**src/rtl/error_combine_sequencer.sv**
```systemverilog
// Four-channel weighted phase-error combiner sharing one multiply-accumulate unit.
// Weights live in a shadow/active pair so a commit lands on a sample boundary.
module error_combine_sequencer #(
  parameter int ERROR_WIDTH    = 8,
  parameter int WEIGHT_WIDTH   = 4,
  parameter int DEFAULT_WEIGHT = 1
) (
  input  logic                    clk_i,
  input  logic                    reset_i,
  input  logic                    sample_i,
  input  logic [ERROR_WIDTH-1:0]  error_0_i,
  input  logic [ERROR_WIDTH-1:0]  error_1_i,
  input  logic [ERROR_WIDTH-1:0]  error_2_i,
  input  logic [ERROR_WIDTH-1:0]  error_3_i,
  input  logic                    wr_en_i,
  input  logic [1:0]              wr_addr_i,
  input  logic [WEIGHT_WIDTH-1:0] wr_data_i,
  input  logic                    commit_i,
  output logic [ERROR_WIDTH-1:0]  error_comb_o,
  output logic                    valid_o,
  output logic                    busy_o,
  output logic                    overrun_o,
  output logic                    commit_pending_o
);

  localparam int W  = ERROR_WIDTH + WEIGHT_WIDTH;
  localparam int AW = W + 2;

  typedef enum logic [1:0] {
    IDLE,
    MAC,
    DONE
  } state_e;

  state_e                   state_q, state_d;
  logic [1:0]               idx_q, idx_d;
  logic signed [AW-1:0]     acc_q, acc_d;
  logic [WEIGHT_WIDTH-1:0]  shadow_q [4];
  logic [WEIGHT_WIDTH-1:0]  shadow_d [4];
  logic [WEIGHT_WIDTH-1:0]  active_q [4];
  logic [WEIGHT_WIDTH-1:0]  active_d [4];
  logic [ERROR_WIDTH-1:0]   err_q [4];
  logic [ERROR_WIDTH-1:0]   comb_q, comb_d;
  logic                     valid_q, valid_d;
  logic                     overrun_q, overrun_d;
  logic                     pending_q, pending_d;
  logic                     accept;
  logic                     commit_now;
  logic signed [W-1:0]      weight_ext, error_ext, prod;
  logic                     acc_unused;

  // Both operands are sign-extended to the product width before multiplying.
  assign weight_ext = W'($signed(active_q[idx_q]));
  assign error_ext  = W'($signed(err_q[idx_q]));
  assign prod       = weight_ext * error_ext;
  assign acc_unused = ^acc_q;

  always_comb begin
    state_d    = state_q;
    idx_d      = idx_q;
    acc_d      = acc_q;
    comb_d     = comb_q;
    valid_d    = 1'b0;
    overrun_d  = 1'b0;
    pending_d  = pending_q;
    shadow_d   = shadow_q;
    active_d   = active_q;
    accept     = 1'b0;
    commit_now = 1'b0;

    if (wr_en_i) shadow_d[wr_addr_i] = wr_data_i;

    case (state_q)
      IDLE: begin
        commit_now = commit_i;
        accept     = sample_i;
      end
      MAC: begin
        acc_d     = acc_q + AW'(prod);
        idx_d     = idx_q + 2'd1;
        overrun_d = sample_i;
        if (commit_i) pending_d = 1'b1;
        if (idx_q == 2'd3) state_d = DONE;
      end
      DONE: begin
        // Existing combiner truncation: sign from bit W-1, no saturation.
        comb_d     = {acc_q[W-1], acc_q[ERROR_WIDTH:2]};
        valid_d    = 1'b1;
        state_d    = IDLE;
        commit_now = commit_i | pending_q;
        pending_d  = 1'b0;
        accept     = sample_i;
      end
      default: state_d = IDLE;
    endcase

    if (accept) begin
      state_d = MAC;
      acc_d   = '0;
      idx_d   = 2'd0;
    end

    // Copy after the write so a same-cycle write is part of the commit.
    if (commit_now) active_d = shadow_d;
  end

  // NOTE: sequential state uses non-blocking assignments only; the blocking
  // assignments above are confined to the combinational next-state block.
  always_ff @(posedge clk_i) begin
    if (reset_i) begin
      state_q   <= IDLE;
      idx_q     <= 2'd0;
      acc_q     <= '0;
      comb_q    <= '0;
      valid_q   <= 1'b0;
      overrun_q <= 1'b0;
      pending_q <= 1'b0;
      for (int i = 0; i < 4; i++) begin
        shadow_q[i] <= WEIGHT_WIDTH'(DEFAULT_WEIGHT);
        active_q[i] <= WEIGHT_WIDTH'(DEFAULT_WEIGHT);
      end
    end else begin
      state_q   <= state_d;
      idx_q     <= idx_d;
      acc_q     <= acc_d;
      comb_q    <= comb_d;
      valid_q   <= valid_d;
      overrun_q <= overrun_d;
      pending_q <= pending_d;
      shadow_q  <= shadow_d;
      active_q  <= active_d;
    end
  end

  // NOTE: the captured errors are deliberately not reset; they are only read
  // after a capture, and leaving them out keeps them plain enable flops.
  always_ff @(posedge clk_i) begin
    if (accept) begin
      err_q[0] <= error_0_i;
      err_q[1] <= error_1_i;
      err_q[2] <= error_2_i;
      err_q[3] <= error_3_i;
    end
  end

  assign error_comb_o     = comb_q;
  assign valid_o          = valid_q;
  assign busy_o           = (state_q != IDLE);
  assign overrun_o        = overrun_q;
  assign commit_pending_o = pending_q;

endmodule

```
**config.mk**
```make
export PLATFORM = asap7
export DESIGN_NAME = error_combine_sequencer
export DESIGN_NICKNAME = d
export VERILOG_FILES = /design/src/rtl/error_combine_sequencer.sv
export SDC_FILE = /design/constraint.sdc
export NUM_CORES = 1
export LEC_CHECK = 0
export ABC_AREA = 1
export BUFFER_PORTS_ARGS = -buffer_cell BUFx4_ASAP7_75t_R
export CAP_MARGIN = 5
export CELL_PAD_IN_SITES_DETAIL_PLACEMENT = 1
export CELL_PAD_IN_SITES_GLOBAL_PLACEMENT = 2
export CORE_MARGIN = 1.2
export CORE_UTILIZATION = 43
export CORNER = TC
export DETAILED_ROUTE_END_ITERATION = 16
export HOLD_SLACK_MARGIN = 3.0
export PLACE_DENSITY = 0.94
export SLEW_MARGIN = 20
export SYNTH_ARGS = -nofsm -noshare
export SYNTH_HDL_FRONTEND = slang
export SYNTH_SLANG_ARGS = --single-unit
export TNS_END_PERCENT = 10
```
**constraint.sdc**
```tcl
# times in ps, capacitances in fF
create_clock -name clk_i -period 1350 [get_ports clk_i]
set_clock_uncertainty 5 [all_clocks]
set_input_delay 0 -clock clk_i [delete_from_list [all_inputs] [get_ports clk_i]]
set_output_delay 0 -clock clk_i [all_outputs]
set_load 0.5 [all_outputs]
```
==> results of run 1 <==
[cell families after synthesis]
| group | after synthesis |
|---|---|
| AO/OA/AOI/OAI | 178 |
| XOR/XNOR | 23 |
| adder cells (fa/ha/maj) | 27 |
| buffers and inverters | 102 |
| flip-flops | 93 |
| AND/OR/NAND/NOR | 198 |
[flip-flops by register name (all words and copies together), names as in the netlist, named ones only]
register / flops
err_q: 32
active_q: 16
commit_pending_o: 1
acc_q: 12
idx_q: 2
overrun_o: 1
shadow_q: 16
error_comb_o: 8
valid_o: 1
state_q: 2
[layer usage]
metal	GRT usage [%]	routed length, um
M2	18.0	648
M3	19.9	937
M4	2.18	80
M5	2.69	72
M6	0	0
M7	0	0
[final cells by class]
class / instances / area, um2 / share of cell area [%]
Multi-Input combinational cell: 426 / 45.4 / 46.7
Sequential cell: 93 / 27.1 / 27.9
Timing Repair Buffer: 201 / 16.2 / 16.7
Inverter: 73 / 3.35 / 3.45
Tap cell: 98 / 2.86 / 2.94
Clock buffer: 12 / 1.50 / 1.55
Clock inverter: 4 / 0.671 / 0.691
[worst paths after layout]
path / endpoint / startpoint / depth (start not counted)
hold reg to reg: active_q[13] / active_q[13] / 2
hold / removal: shadow_q[8] / wr_en_i / 5
setup / recovery: acc_q[11] / idx_q[0] / 20
setup reg to reg: acc_q[11] / idx_q[0] / 20
[through the flow]
| step | area [um2] | power, mW | hold WS (ps) | instances | util, % |
|---|---|---|---|---|---|
| finish | 97.1 | 0.273 | 6.58 | 907 | 54.6 |
| global route | 97.1 | 0.282 | 7.50 | 907 | 54.6 |
| CTS | 97.1 | 0.273 | 5.53 | 907 | 54.6 |
| detailed placement | 84.3 | 0.212 | 23.9 | 745 | 47.4 |
| global placement | 84.3 | 0.210 | 23.9 | 745 | 47.4 |
| floorplan | 78.5 | 0.200 | -2.43 | 621 | - |
[cell usage in the layout (no fill, tap or decap)]
| cell | Yosys | routed |
|---|---|---|
| AND2x2 | 21 | 21 |
| AND3x1 | 9 | 9 |
| AO21x1 | 80 | 80 |
| AO22x1 | 8 | 8 |
| AOI21x1 | 34 | 34 |
| AOI22x1 | 1 | 1 |
| BUFx2 | 24 | 148 |
| BUFx24 | 0 | 1 |
| BUFx3 | 1 | 1 |
| BUFx4 | 0 | 63 |
| CKINVDCx6p67 | 0 | 1 |
| DFFHQNx1 | 93 | 93 |
| FAx1 | 25 | 25 |
| INVx1 | 69 | 69 |
| INVx2 | 1 | 1 |
| INVx4 | 2 | 2 |
| INVx5 | 1 | 3 |
| INVx6 | 0 | 1 |
| MAJx2 | 2 | 2 |
| NAND2x1 | 52 | 52 |
| NAND2x2 | 1 | 1 |
| NAND3x1 | 1 | 1 |
| NAND3x2 | 1 | 1 |
| NOR2x1 | 102 | 102 |
| NOR2x2 | 6 | 6 |
| NOR3x1 | 1 | 1 |
| OA211x2 | 3 | 3 |
| OA21x2 | 29 | 29 |
| OAI21x1 | 21 | 21 |
| OAI22x1 | 2 | 2 |
| OR2x2 | 3 | 3 |
| OR3x1 | 1 | 1 |
| XNOR2x2 | 4 | 4 |
| XOR2x1 | 1 | 1 |
| XOR2x2 | 18 | 18 |
[power by group through the flow]
stage / Sequential [mW] / Combinational [mW] / Clock, mW
finish: 0.0972 / 0.122 / 0.0545
global route: 0.0977 / 0.127 / 0.0572
CTS: 0.0971 / 0.121 / 0.0544
detailed placement: 0.100 / 0.111 / 0
global placement: 0.100 / 0.110 / 0
floorplan: 0.0986 / 0.102 / 0
[cell usage after synthesis, types with 4 or more instances]
master,instances
FAx1,25
NOR2x2,6
AND3x1,9
OA21x2,29
NOR2x1,102
XOR2x2,18
AO21x1,80
DFFHQNx1,93
NAND2x1,52
AOI21x1,34
INVx1,69
AND2x2,21
XNOR2x2,4
AO22x1,8
BUFx2,24
OAI21x1,21
[timing repair]
action,in CTS,in global routing
hold buffers,146,0
endpoints found under the setup margin,0,0
hold endpoints to repair,66,0
gates resized for setup,0,0
[tightest hold or removal path, stage by stage]
cell	delay [ps]
BUFx4	23
AND3x1	29
NAND2x1	15
OA21x2	21
NAND2x1	8
==> results.toml, run 1 <==
[cts]
cts_setup_buffers = 0
cts_tree = "built"
clock_sinks = 93
cts_root_buf = "BUFx4"
htree_levels = 3
path_clk_slew_ps = 31
cts_buffers = 9
clkLatencyLatePin_ps = 69
clockBufferDepth = 2

[outcome]
outcome = "complete, no violations"

[placed_design]
place_ws_ps = 576
dp_hpwl_mm = 1.17
gp_congestion = 0.553
port_buffers = 54

[sta]
period_minus_slack_ps = 774
hold_viol = 0
tightest_slew_ps = 240
max_freq_mhz = 1290
timing.final.ws_setup_ps = 576
rsz0062_at_grt = "false"
setup_viol = 0
period_share_pct = 57.3
setup_tns_ps = 0
drv_slew = 0
slew_headroom_pct = 25.1

[synthesis]
syn-instance-count = 621
synth_simple_gate_area_share_pct = 23.0
synthTopCellsByArea = "DFFHQNx1 35%, NOR2x1 11%, AO21x1 8.9%, FAx1 6.5%, NAND2x1 5.8%"
seq_area_frac_synth_pct = 34.6
synth_fp_nets = 689
synth-compound-area-share_pct = 23.2
yosysTopAreaCell = "DFFHQNx1"
syn_area_um2 = 78.5
synth_comb_area_leader = "compound AO/OA/AOI/OAI gates"
ys_warn_count = 1
synth_xor_area_share_pct = 4.72
ys_ff_latch = 93
synthAdderAreaFrac_pct = 6.84
avgSynthCellArea_um2 = 0.126
synth_top_cell_area_share_pct = 34.6
synth.distinct_cells = 33
synthArstFlopShare_pct = 0
synthFlopType = "DFFHQNx1"

[setup_path]
crit_chain = "INVx5 -> NAND2x1 -> AOI21x1 -> NOR2x1 -> INVx2 -> AND2x2 -> FAx1 -> FAx1 -> FAx1 -> INVx1 -> FAx1 -> INVx1 -> NAND2x1 -> AOI21x1 -> NAND2x1 -> AOI21x1 -> XNOR2x2 -> INVx1 -> NAND2x1 -> AOI21x1"
path_class = "reg2reg"
crit_path_max_incr_delay_ps = 135
arrival_ps = 823
r2r_slack_ps = 576
crit_fanout = 18
cp-start-kind = "flip-flop"
cpMaxStageDelayCell = "DFFHQNx1"
cp_num_buf_inv = 5
cp.required_ps = 1399
path_delay_family = "adder cells"
end_kind = "flip-flop"

[pwr]
swShare_pct = 37.1
ir_worst_vdd_v = 0.000824
power_frac_seq_pct = 35.6
intPower_mw = 0.172
p_comb_share_pct = 44.5
powerDensity_nw_per_um2 = 2810
p_clk_share_pct = 19.9
p_switching_mw = 0.101
p_leak_nw = 81.7

[drt]
remaining_drc_errors = 0
drt_pass1_iterations = 4
vias_per_cell = 6.30
vias = 5711
wirelength_mm = 1.74
drt.antenna.violating_nets = 0
wl_per_cell_um = 1.92
drtIter0Drc = 118

[die]
core_um2 = 178
die_h_um = 15.9
die_w_um = 15.9
initial_core_util_pct = 44.1
pin_count = 55
rows = 49
dieArea_um2 = 253

[cells_and_area]
drive_gt1_share_pct = 38.2
antenna_cells = 0
nFillCells = 1278
final_nets = 872
area_growth_pct = 23.7

[grt]
grt_pass1_vias = 5936
overflow = 0
grt_pass1_wl_mm = 2.86
grt_max_degree = 67
grt_usage_pct = 8.89

[worst_hold_path]
hold_class = "in2reg"

[run]
maxCapViolations = 0
Power figures use the tool's default switching activity.
==> run 2, diff against run 1 <==
CORE_UTILIZATION = 39   (was 43)
PLACE_DENSITY = 0.87   (was 0.94)
clock period = 800 ps   (was 1350 ps; I/O delays follow)
==> run 2 against run 1 <==
Against the previous run:
- design area up 0.63%
- critical path depth unchanged
- cell count up 0.77%
- largest cell class unchanged
- largest power group unchanged
==> results.toml, run 2 (synthesized netlist as in run 1, its figures left out) <==
[outcome]
outcome = "complete, no violations"

[grt]
use_m2_pct = 16.1
grt_use_m3_pct = 17.6
grt_pass1_wl_mm = 2.84
grt_max_degree = 66
grt_usage_pct = 7.92
grt_busiest_layer = "M3"
grt_pass1_vias = 5831
overflow = 0
use_m4_pct = 1.54

[cells_and_area]
final_core_util_pct = 50.3
drive_gt1_share_pct = 38.4
antenna_cells = 0
largest_reg_flops = 32
top_regs = "err_q: 32 flops, active_q: 16 flops, shadow_q: 16 flops"
final_common_cell = "BUFx2"
area_growth_pct = 24.5
final_nets = 875
mostFrequentLayoutCells = "146 x BUFx2, 102 x NOR2x1, 93 x DFFHQNx1, 80 x AO21x1, 69 x INVx1"
fin_area_um2 = 97.7
largest-register = "err_q"

[sta]
rsz0062_at_grt = "false"
drv_slew = 0
setup_viol = 0
setup_tns_ps = 0
period_minus_slack_ps = 736
max_freq_mhz = 1360
slew_headroom_pct = 14.7
hold_viol = 0
tightest_slew_ps = 273
holdWs_ps = 9.10
period_share_pct = 92.1

[setup_path]
r2r_slack_ps = 64
crit_fanout = 8
cp-start-kind = "flip-flop"
startpoint = "idx_q[0]"
path_class = "reg2reg"
regToRegStartpoint = "idx_q[0]"
cp.required_ps = 850
end_kind = "flip-flop"
arrival_ps = 786

[die]
dieArea_um2 = 275
initial_core_util_pct = 40.4
die_w_um = 16.6
rows = 51
pin_count = 55
core_um2 = 194
die_h_um = 16.6

[placed_design]
gp_congestion = 0.560
port_buffers = 54
dp_hpwl_mm = 1.17
dpl_cell_area_um2 = 84.7

[cts]
cts_buffers = 9
path_clk_slew_ps = 31
cts_tree = "built"
htree_levels = 3
clkLatencyLatePin_ps = 69
cts_root_buf = "BUFx4"
clockBufferDepth = 2
clock_sinks = 93
cts_resized = 0

[worst_hold_path]
min_from = "reset_i"
hold_class = "in2reg"

[drt]
wl_m4_um = 86
drtIter0Drc = 91
wl_per_cell_um = 1.92
wirelength_mm = 1.75
drt.antenna.violating_nets = 0
remaining_drc_errors = 0
vias = 5678
drt_pass1_iterations = 4
wl_m2_um = 660
vias_per_cell = 6.21
wl_m3_um = 943

[pwr]
p_leak_nw = 82.6
powerDensity_nw_per_um2 = 4790
ir_worst_vdd_v = 0.00150

[run]
maxCapViolations = 0
==> run 2: routing by layer <==
layer  share of wire (%)  vias up
M1                     -     2291
M2                    38     3148
M3                    54      185
M4                   4.9       54
M5                   3.5        0
M6                     0        0
M7                     0        -
==> run 2: critical path: stages, from the launching register on <==
cell	delay [ps]
DFFHQNx1	91
BUFx3	43
AND2x2	24
NOR2x1	12
NOR2x1	36
INVx2	25
AND2x2	30
FAx1	65
FAx1	83
FAx1	98
INVx1	32
FAx1	23
INVx1	20
NAND2x1	12
AOI21x1	20
NAND2x1	14
AOI21x1	14
XNOR2x2	39
INVx1	11
NAND2x1	11
AOI21x1	12
==> run 2: per-stage QoR <==
stage          setup slack (ps)  power (mW)  cells
6_report                   63.5       0.468    914
5_1_grt                    25.7       0.484    914
4_1_cts                    58.9       0.468    914
3_5_place_dp               63.9       0.357    752
3_3_place_gp               80.6       0.354    752
2_1_floorplan               140       0.338    621
==> run 2: power by group <==
group          switching (mW)  internal (mW)  leakage, nW
combinational           0.108         0.0980         58.9
clock                  0.0551         0.0444         2.92
sequential            0.00957          0.153         20.9
==> run 2: final cells by class <==
| cell class | instances | area (um2) |
|---|---|---|
| clock inverter | 4 | 0.729 |
| fill | 1367 | 96.4 |
| timing repair buffer | 204 | 16.5 |
| sequential | 93 | 27.1 |
| tap | 102 | 2.97 |
| inverter | 73 | 3.35 |
| multi-input combinational | 426 | 45.4 |
| clock buffer | 12 | 1.68 |
==> run 2: worst paths after layout <==
check | cells after the start | to
worst max-delay path | 20 | acc_q[11]
worst min-delay path | 4 | idx_q[0]
worst max register to register | 20 | acc_q[11]
worst min register to register | 2 | active_q[15]
==> run 2: repair_timing <==
item / 4_1_cts / 5_1_grt
hold endpoints to repair: 66 / 0
setup endpoints to repair: 0 / 0
setup buffers: 0 / 0
hold buffers: 146 / 0
==> run 3, diff against run 2 <==
CORE_UTILIZATION = 40   (was 39)
CTS_BUF_LIST = BUFx8_ASAP7_75t_R   (was not set)
PLACE_DENSITY = 0.89   (was 0.87)
==> run 3 against run 2 <==
Against the previous run:
- design area down 2.5%
- cell count down 4.2%
- worst hold slack worse by 3.3 ps
- largest power group unchanged
==> results.toml, run 3 (synthesized netlist as in run 1, its figures left out) <==
[setup_path]
crit_path_end = "acc_q[11]"
end_kind = "flip-flop"
regToRegStartpoint = "idx_q[0]"
startpoint = "idx_q[0]"
path_class = "reg2reg"
crit_chain = "INVx5 -> NAND2x1 -> AOI21x1 -> NOR2x1 -> INVx2 -> AND2x2 -> FAx1 -> FAx1 -> FAx1 -> INVx1 -> FAx1 -> INVx1 -> NAND2x1 -> AOI21x1 -> NAND2x1 -> AOI21x1 -> XNOR2x2 -> INVx1 -> NAND2x1 -> AOI21x1"
r2r_slack_ps = 64
cpMaxStageDelayCell = "DFFHQNx1"
crit_fanout = 12
reg2reg_to = "acc_q[11]"
r2r_cells = 20
cp.required_ps = 839
crit_path_max_incr_delay_ps = 105
cp-start-kind = "flip-flop"
arrival_ps = 775

[cells_and_area]
mostFrequentLayoutCells = "109 x BUFx2, 102 x NOR2x1, 93 x DFFHQNx1, 80 x AO21x1, 69 x INVx1"
antenna_cells = 0
top_regs = "err_q: 32 flops, active_q: 16 flops, shadow_q: 16 flops"
largest-register = "err_q"
drive_gt1_share_pct = 35.4
final_common_cell = "BUFx2"
final_nets = 837
largest_reg_flops = 32
area_growth_pct = 21.3
final_core_util_pct = 49.6

[pwr]
p_comb_share_pct = 43.5
ir_worst_vdd_v = 0.00149
powerDensity_nw_per_um2 = 4900
power_frac_seq_pct = 35.0
intPower_mw = 0.293
p_leak_nw = 80.0
p_clk_share_pct = 21.5
p_switching_mw = 0.173
swShare_pct = 37.1
finalPower_mw = 0.466

[cts]
cts_root_buf = "BUFx8"
cts_setup_buffers = 0
cts_resized = 0
clkLatencyLatePin_ps = 58
cts_buffers = 9
clockBufferDepth = 2
cts_tree = "built"
path_clk_slew_ps = 22
clock_sinks = 93
cts_hold_buf = 109
htree_levels = 3

[sta]
max_freq_mhz = 1360
slew_headroom_pct = 24.8
holdWs_ps = 5.76
setup_viol = 0
hold_viol = 0
drv_slew = 0
setup_tns_ps = 0
rsz0062_at_grt = "false"
tightest_slew_ps = 240
period_share_pct = 92.0
period_minus_slack_ps = 736

[die]
dieArea_um2 = 269
rows = 51
core_um2 = 192
die_w_um = 16.4
pin_count = 55
initial_core_util_pct = 40.9
die_h_um = 16.4

[worst_hold_path]
hold_class = "in2reg"
min_delay_path_depth = 5

[drt]
vias_per_cell = 6.22
remaining_drc_errors = 0
vias = 5445
drtIter0Drc = 68
drt.antenna.violating_nets = 0
wirelength_mm = 1.63
drt_pass1_iterations = 3
wl_per_cell_um = 1.86

[outcome]
outcome = "complete, no violations"

[grt]
grt_usage_pct = 7.77
overflow = 0
grt_pass1_wl_mm = 2.71
grt_max_degree = 67
grt_pass1_vias = 5715

[placed_design]
gp_congestion = 0.563
port_buffers = 54
dp_hpwl_mm = 1.18

[run]
maxCapViolations = 0
run 3: power by group through the flow:
stage          combinational [mW]  clock [mW]  sequential, mW
4_1_cts                     0.203       0.101           0.163
3_3_place_gp                0.186           0           0.168
5_1_grt                     0.212       0.105           0.164
2_1_floorplan               0.171           0           0.166
6_report                    0.203       0.100           0.163
3_5_place_dp                0.190           0           0.168
run 3: worst min path at each step:
stage / startpoint / endpoint
global placement: sample_i / overrun_o
global route: wr_data_i[0] / shadow_q[4]
floorplan: sample_i / overrun_o
detailed placement: sample_i / overrun_o
finish: wr_data_i[0] / shadow_q[8]
CTS: wr_data_i[0] / shadow_q[4]
run 3: layer usage:
metal / track usage (%) / wire length (um) / share of wire, %
M6: 0 / 0 / 0
M3: 17.0 / 868 / 53
M5: 1.99 / 45 / 2.8
M4: 1.74 / 71 / 4.4
M7: 0 / 0 / 0
M2: 16.7 / 640 / 39
run 3: critical path: cells and delay by family (launching register included):
family	cells	cell delay, ps
flops	1	105
compound gates	4	58
fa+ha+maj	4	274
xor+xnor	1	39
simple gates	6	129
buf+inv	5	110
run 3: final cells by class:
class,count,area [um2]
clock buffer,9,1.57
inverter,73,3.35
multi-input combinational,426,45.4
tap,102,2.97
timing repair buffer,166,13.7
fill,1310,96.6
sequential,93,27.1
clock inverter,7,1.14
run 3: per-stage QoR:
step | cell area (um2) | instances | setup WS [ps]
2_1_floorplan | 78.5 | 621 | 140
3_3_place_gp | 84.6 | 751 | 81.2
3_5_place_dp | 84.6 | 751 | 63.1
4_1_cts | 95.2 | 876 | 62.8
5_1_grt | 95.2 | 876 | 34.6
6_report | 95.2 | 876 | 63.9
